### src/rtl/piso_serial_tx.sv
// Parallel-in, serial-out frame transmitter.
// Each frame is a start bit, then WIDTH data bits LSB first, then a stop bit. Every bit is held for DIV clocks.
module piso_serial_tx #(
    parameter int WIDTH = 8,
    parameter int DIV   = 4
) (
    input  logic             clk,
    input  logic             rst,
    input  logic [WIDTH-1:0] din,
    input  logic             load,
    output logic             ready,
    output logic             tx,
    output logic             busy,
    output logic             done
);

    localparam int CW = (DIV > 1) ? $clog2(DIV) : 1;
    localparam int IW = $clog2(WIDTH + 1);
    localparam logic [CW-1:0] CNT_LAST = CW'(DIV - 1);
    localparam logic [IW-1:0] IDX_LAST = IW'(WIDTH - 1);

    typedef enum logic [1:0] {
        S_IDLE,
        S_START,
        S_DATA,
        S_STOP
    } state_t;

    state_t           r_state;
    logic [CW-1:0]    r_cnt;
    logic [IW-1:0]    r_idx;
    logic [WIDTH-1:0] r_shift;
    logic             r_tx;
    logic             r_done;

    state_t           w_state_nxt;
    logic [CW-1:0]    w_cnt_nxt;
    logic [IW-1:0]    w_idx_nxt;
    logic [WIDTH-1:0] w_shift_nxt;
    logic             w_tx_nxt;
    logic             w_done_nxt;
    logic             w_bit_end;

    assign w_bit_end = (r_cnt == CNT_LAST);

    always_comb begin
        // NOTE: every output gets a default first so no path leaves it unassigned (no latches).
        w_state_nxt = r_state;
        w_cnt_nxt   = r_cnt;
        w_idx_nxt   = r_idx;
        w_shift_nxt = r_shift;
        w_done_nxt  = 1'b0;

        unique case (r_state)
            S_IDLE: begin
                if (load) begin
                    w_state_nxt = S_START;
                    w_shift_nxt = din;
                    w_cnt_nxt   = '0;
                end
            end
            S_START: begin
                if (w_bit_end) begin
                    w_state_nxt = S_DATA;
                    w_cnt_nxt   = '0;
                    w_idx_nxt   = '0;
                end else begin
                    w_cnt_nxt = r_cnt + CW'(1);
                end
            end
            S_DATA: begin
                if (w_bit_end) begin
                    w_cnt_nxt   = '0;
                    w_shift_nxt = r_shift >> 1;
                    w_idx_nxt   = r_idx + IW'(1);
                    if (r_idx == IDX_LAST) begin
                        w_state_nxt = S_STOP;
                    end
                end else begin
                    w_cnt_nxt = r_cnt + CW'(1);
                end
            end
            S_STOP: begin
                if (w_bit_end) begin
                    w_state_nxt = S_IDLE;
                    w_cnt_nxt   = '0;
                    w_done_nxt  = 1'b1;
                end else begin
                    w_cnt_nxt = r_cnt + CW'(1);
                end
            end
            default: w_state_nxt = S_IDLE;
        endcase

        // tx is computed from the next state, so the flop holds the bit for the coming cycle.
        unique case (w_state_nxt)
            S_START: w_tx_nxt = 1'b0;
            S_DATA:  w_tx_nxt = w_shift_nxt[0];
            default: w_tx_nxt = 1'b1;
        endcase
    end

    always_ff @(posedge clk) begin
        // NOTE: sequential state uses non-blocking assignments so every flop samples pre-edge values.
        if (rst) begin
            r_state <= S_IDLE;
            r_cnt   <= '0;
            r_idx   <= '0;
            r_shift <= '0;
            r_tx    <= 1'b1;
            r_done  <= 1'b0;
        end else begin
            r_state <= w_state_nxt;
            r_cnt   <= w_cnt_nxt;
            r_idx   <= w_idx_nxt;
            r_shift <= w_shift_nxt;
            r_tx    <= w_tx_nxt;
            r_done  <= w_done_nxt;
        end
    end

    assign ready = (r_state == S_IDLE);
    assign busy  = (r_state != S_IDLE);
    assign tx    = r_tx;
    assign done  = r_done;

endmodule
### config.mk
export PLATFORM = asap7
export DESIGN_NAME = piso_serial_tx
export DESIGN_NICKNAME = d
export VERILOG_FILES = /design/src/rtl/piso_serial_tx.sv
export SDC_FILE = /design/constraint.sdc
export NUM_CORES = 1
export LEC_CHECK = 0
export ABC_AREA = 0
export BUFFER_PORTS_ARGS = -buffer_cell BUFx4_ASAP7_75t_R
export CORE_MARGIN = 0.5
export CORE_UTILIZATION = 45
export CORNER = TC
export CTS_BUF_LIST = BUFx8_ASAP7_75t_R
export CTS_CLUSTER_DIAMETER = 40
export DETAILED_ROUTE_END_ITERATION = 7
export GPL_ROUTABILITY_DRIVEN = 0
export GPL_TIMING_DRIVEN = 0
export PLACE_DENSITY = 0.78
export SYNTH_ARGS = -nofsm -noshare
export SYNTH_HDL_FRONTEND = slang
export SYNTH_SLANG_ARGS = --single-unit
### constraint.sdc
# times in ps, capacitances in fF
create_clock -name clk -period 220 [get_ports clk]
set_clock_uncertainty 10 [all_clocks]
set_input_delay 11 -clock clk [delete_from_list [all_inputs] [get_ports clk]]
set_output_delay 11 -clock clk [all_outputs]
set_load 1 [all_outputs]
==> impl_metrics.py <==
metrics = {
    "timing": {
        "min_period_ps": 220.2,
        "tightest_slew_ps": 73.90,
        "slew_viol_final": 0,
        "report.final.setup_viol": 1,
        "fin_ws_ps": -0.2426,
        "grt_setup_unrepaired": "yes",
        "maxSlewHeadroom_pct": 76.91,
        "max_freq_ghz": 4.540,
        "fin_crit_sh_pct": 100.1,
        "hold_violations": 0,
    },
    "hold_path": {
        "hp-start": "rst",
        "holdPathStages": 3,
        "min_to": "r_cnt[0]$_SDFFE_PP0P_",
        "hold_path_class": "in -> reg",
    },
    "cts": {
        "cts_num_sinks": 18,
        "cts-buffers-inserted": 3,
        "tritoncts": "done",
        "clk_latency_ps": 44,
        "htree_levels": 1,
        "clockRootBuffer": "BUFx8",
        "clock_path_buffers": 2,
        "path_clk_slew_ps": 15,
    },
    "run": {
        "cap_violations": 0,
    },
    "detailed_routing": {
        "wl_m2_um": 95,
        "drt_iter0_markers": 0,
        "drt_pass1_iterations": 1,
        "ant_nets": 0,
        "num_vias": 1031,
        "top_layer": "M5",
        "wl_m4_um": 14,
        "drt-total-wl_um": 227,
        "wl_per_cell_um": 1.282,
        "drc": 0,
        "vias_per_cell": 5.825,
        "wl_m3_um": 113,
    },
    "worst_setup_path": {
        "path_buf_inv": 1,
        "crit_top_cell": "OA21x2",
        "r2r_end": "r_idx[3]$_SDFFE_PP0P_",
        "rrSetupSlack_ps": -0.2,
        "critPathKind": "reg -> reg",
        "crit_chain": "BUFx6f, OR4x2, OA21x2, NOR2x1, OA21x2",
        "cpPeakStageDelay_ps": 67,
        "reg2reg_from": "r_cnt[1]$_SDFFE_PP0P_",
        "crit_required_ps": 243,
        "arrival_ps": 243,
        "path_max_fanout": 5,
        "slowest_stage": "DFFHQNx2",
        "startpoint_type": "flop",
        "crit_path_end_kind": "flop",
        "critical-path-top-delay-family": "flip-flops",
        "reg2regPathDepth": 5,
    },
    "synthesis": {
        "syn-num-nets": 121,
        "ys_seq_area_share_pct": 37.27,
        "ys_top_cells_by_area": "DFFHQNx1 (37%), OA21x2 (12%), NOR2x1 (6.2%)",
        "syn_inst": 110,
        "async_flop_share_pct": 0,
        "synth.most_common_cell": "DFFHQNx1",
        "synth_area_leader_cell": "DFFHQNx1",
        "yosysTopAreaCellShare_pct": 37.27,
        "synthTopCellsByCount": "DFFHQNx1 (18), OA21x2 (16), INVx1 (14)",
        "ys_ff_latch": 18,
        "synth.avg_cell_area_um2": 0.1280,
        "synth_cell_type_count": 26,
        "synth.cell_area_um2": 14.08,
        "yosys_warnings": 1,
        "synth_ff_type": "DFFHQNx1",
    },
    "place": {
        "io_buffers": 13,
        "placed_area_um2": 16.59,
        "dp_hpwl_um": 159.4,
        "detailedPlace.worstSlack_ps": -30.86,
        "place_inst": 163,
    },
    "cells_and_area": {
        "ff_latch_area_um2": 5.278,
        "nets": 149,
        "nFillCells": 157,
        "multi_input_area_um2": 7.538,
        "final_cell_area_um2": 18.72,
        "diodes": 0,
        "instances_no_fill": 177,
        "drive_above_1_share_pct": 49.64,
        "synthToLayoutAreaGrowth_pct": 32.92,
    },
    "status": {
        "status": "complete, but fails checks",
        "violations": "negative setup slack",
    },
    "power": {
        "leakage_nw": 19.03,
        "p_total_mw": 0.2377,
        "peakVddDrop_v": 0.007194,
        "powerDensity_nw_per_um2": 12700,
    },
    "die": {
        "core_area_um2": 29.74,
        "start_util_pct": 47.35,
        "rows": 20,
        "die_w_um": 6.594,
        "ios": 15,
        "dieHeight_um": 6.594,
        "dieArea_um2": 43.48,
    },
    "global_routing": {
        "grt_pass1_wl_um": 380,
        "gr-usage-all-layers_pct": 7.044,
        "grt_start_max_net_pins": 11,
        "first_global_vias": 914,
        "overflow": 0,
    },
}
## final cells by class
| type | count | area share, % |
|---|---|---|
| multi-input cells | 69 | 40.26 |
| inverters | 16 | 4.206 |
| clock buffers | 4 | 3.738 |
| well taps | 40 | 6.231 |
| repair buffers | 25 | 14.64 |
| plain buffers | 5 | 2.726 |
| flip-flops and latches | 18 | 28.19 |
## cell usage in the layout (no fill, tap or decap), drive strengths merged, types with 5 or more instances in the layout
| cell | count |
|---|---|
| AND3 | 5 |
| BUF | 34 |
| NOR2 | 12 |
| DFFHQN | 18 |
| OA21 | 16 |
| AOI21 | 5 |
| INV | 16 |
| AO32 | 6 |
## what timing repair did
item / CTS / global route
pin swaps: 3 / 5
setup buffers: 8 / 3
hold buffers: 1 / 0
setup endpoints to repair: 9 / 12
hold endpoints to repair: 7 / 0
gates resized for setup: 9 / 5
## stage by stage
| stage | setup TNS (ps) | utilization, % | hold WS (ps) |
|---|---|---|---|
| global route | -8.115 | 62.94 | 3.501 |
| finish | -0.2426 | 62.94 | 1.392 |
| detailed placement | -193.3 | 55.78 | 30.07 |
| global placement | -181.3 | 55.78 | 27.79 |
| CTS | 0 | 62.06 | 2.034 |
| floorplan | -107.6 | - | 23.53 |
## metal layers
layer | vias up | GRT usage, %
M1 | 424 | -
M2 | 547 | 16.48
M3 | 49 | 13.52
M4 | 11 | 2.185
M5 | 0 | 2.345
M6 | 0 | 0
M7 | - | 0
## worst max path at each step
| stage | start | end | cells past startpoint |
|---|---|---|---|
| after floorplan | r_cnt[1]$_SDFFE_PP0P_ | r_shift[7]$_SDFFE_PP0P_ | 7 |
| after global placement | r_cnt[1]$_SDFFE_PP0P_ | r_shift[7]$_SDFFE_PP0P_ | 7 |
| after detailed placement | r_cnt[1]$_SDFFE_PP0P_ | r_shift[7]$_SDFFE_PP0P_ | 7 |
| after CTS | r_state[1]$_SDFF_PP0_ | r_idx[1]$_SDFFE_PP0P_ | 8 |
| after global routing | r_cnt[1]$_SDFFE_PP0P_ | r_idx[3]$_SDFFE_PP0P_ | 5 |
| final | r_cnt[1]$_SDFFE_PP0P_ | r_idx[3]$_SDFFE_PP0P_ | 5 |
## cells by family (layout without fill, tap and decap cells)
kind of cell / Yosys count / in the layout / synth area share [%]
AO/OA/AOI/OAI: 34 / 34 / 26.50
XOR/XNOR: 2 / 2 / 2.277
buffers and inverters: 23 / 50 / 11.18
flip-flops: 18 / 18 / 37.27
AND/OR/NAND/NOR: 33 / 33 / 22.77
## where the power goes
part / switching, mW / total [mW] / internal (mW)
sequential: 0.00298 / 0.106 / 0.103
combinational: 0.0166 / 0.0385 / 0.0219
clock: 0.0322 / 0.0937 / 0.0615
total: 0.0518 / 0.238 / 0.186
## flip-flops by register name, summed over array words and instances, names as in the netlist
signal,cells
r_idx,4
r_cnt,2
r_shift,8
done,1
tx,1
r_state,2
## worst register-to-register path: stages, from the launching register on
cell and delay, ps:
DFFHQNx2 67, BUFx6f 25, OR4x2 48, OA21x2 27
NOR2x1 10, OA21x2 21
Power figures use the tool's default switching activity.
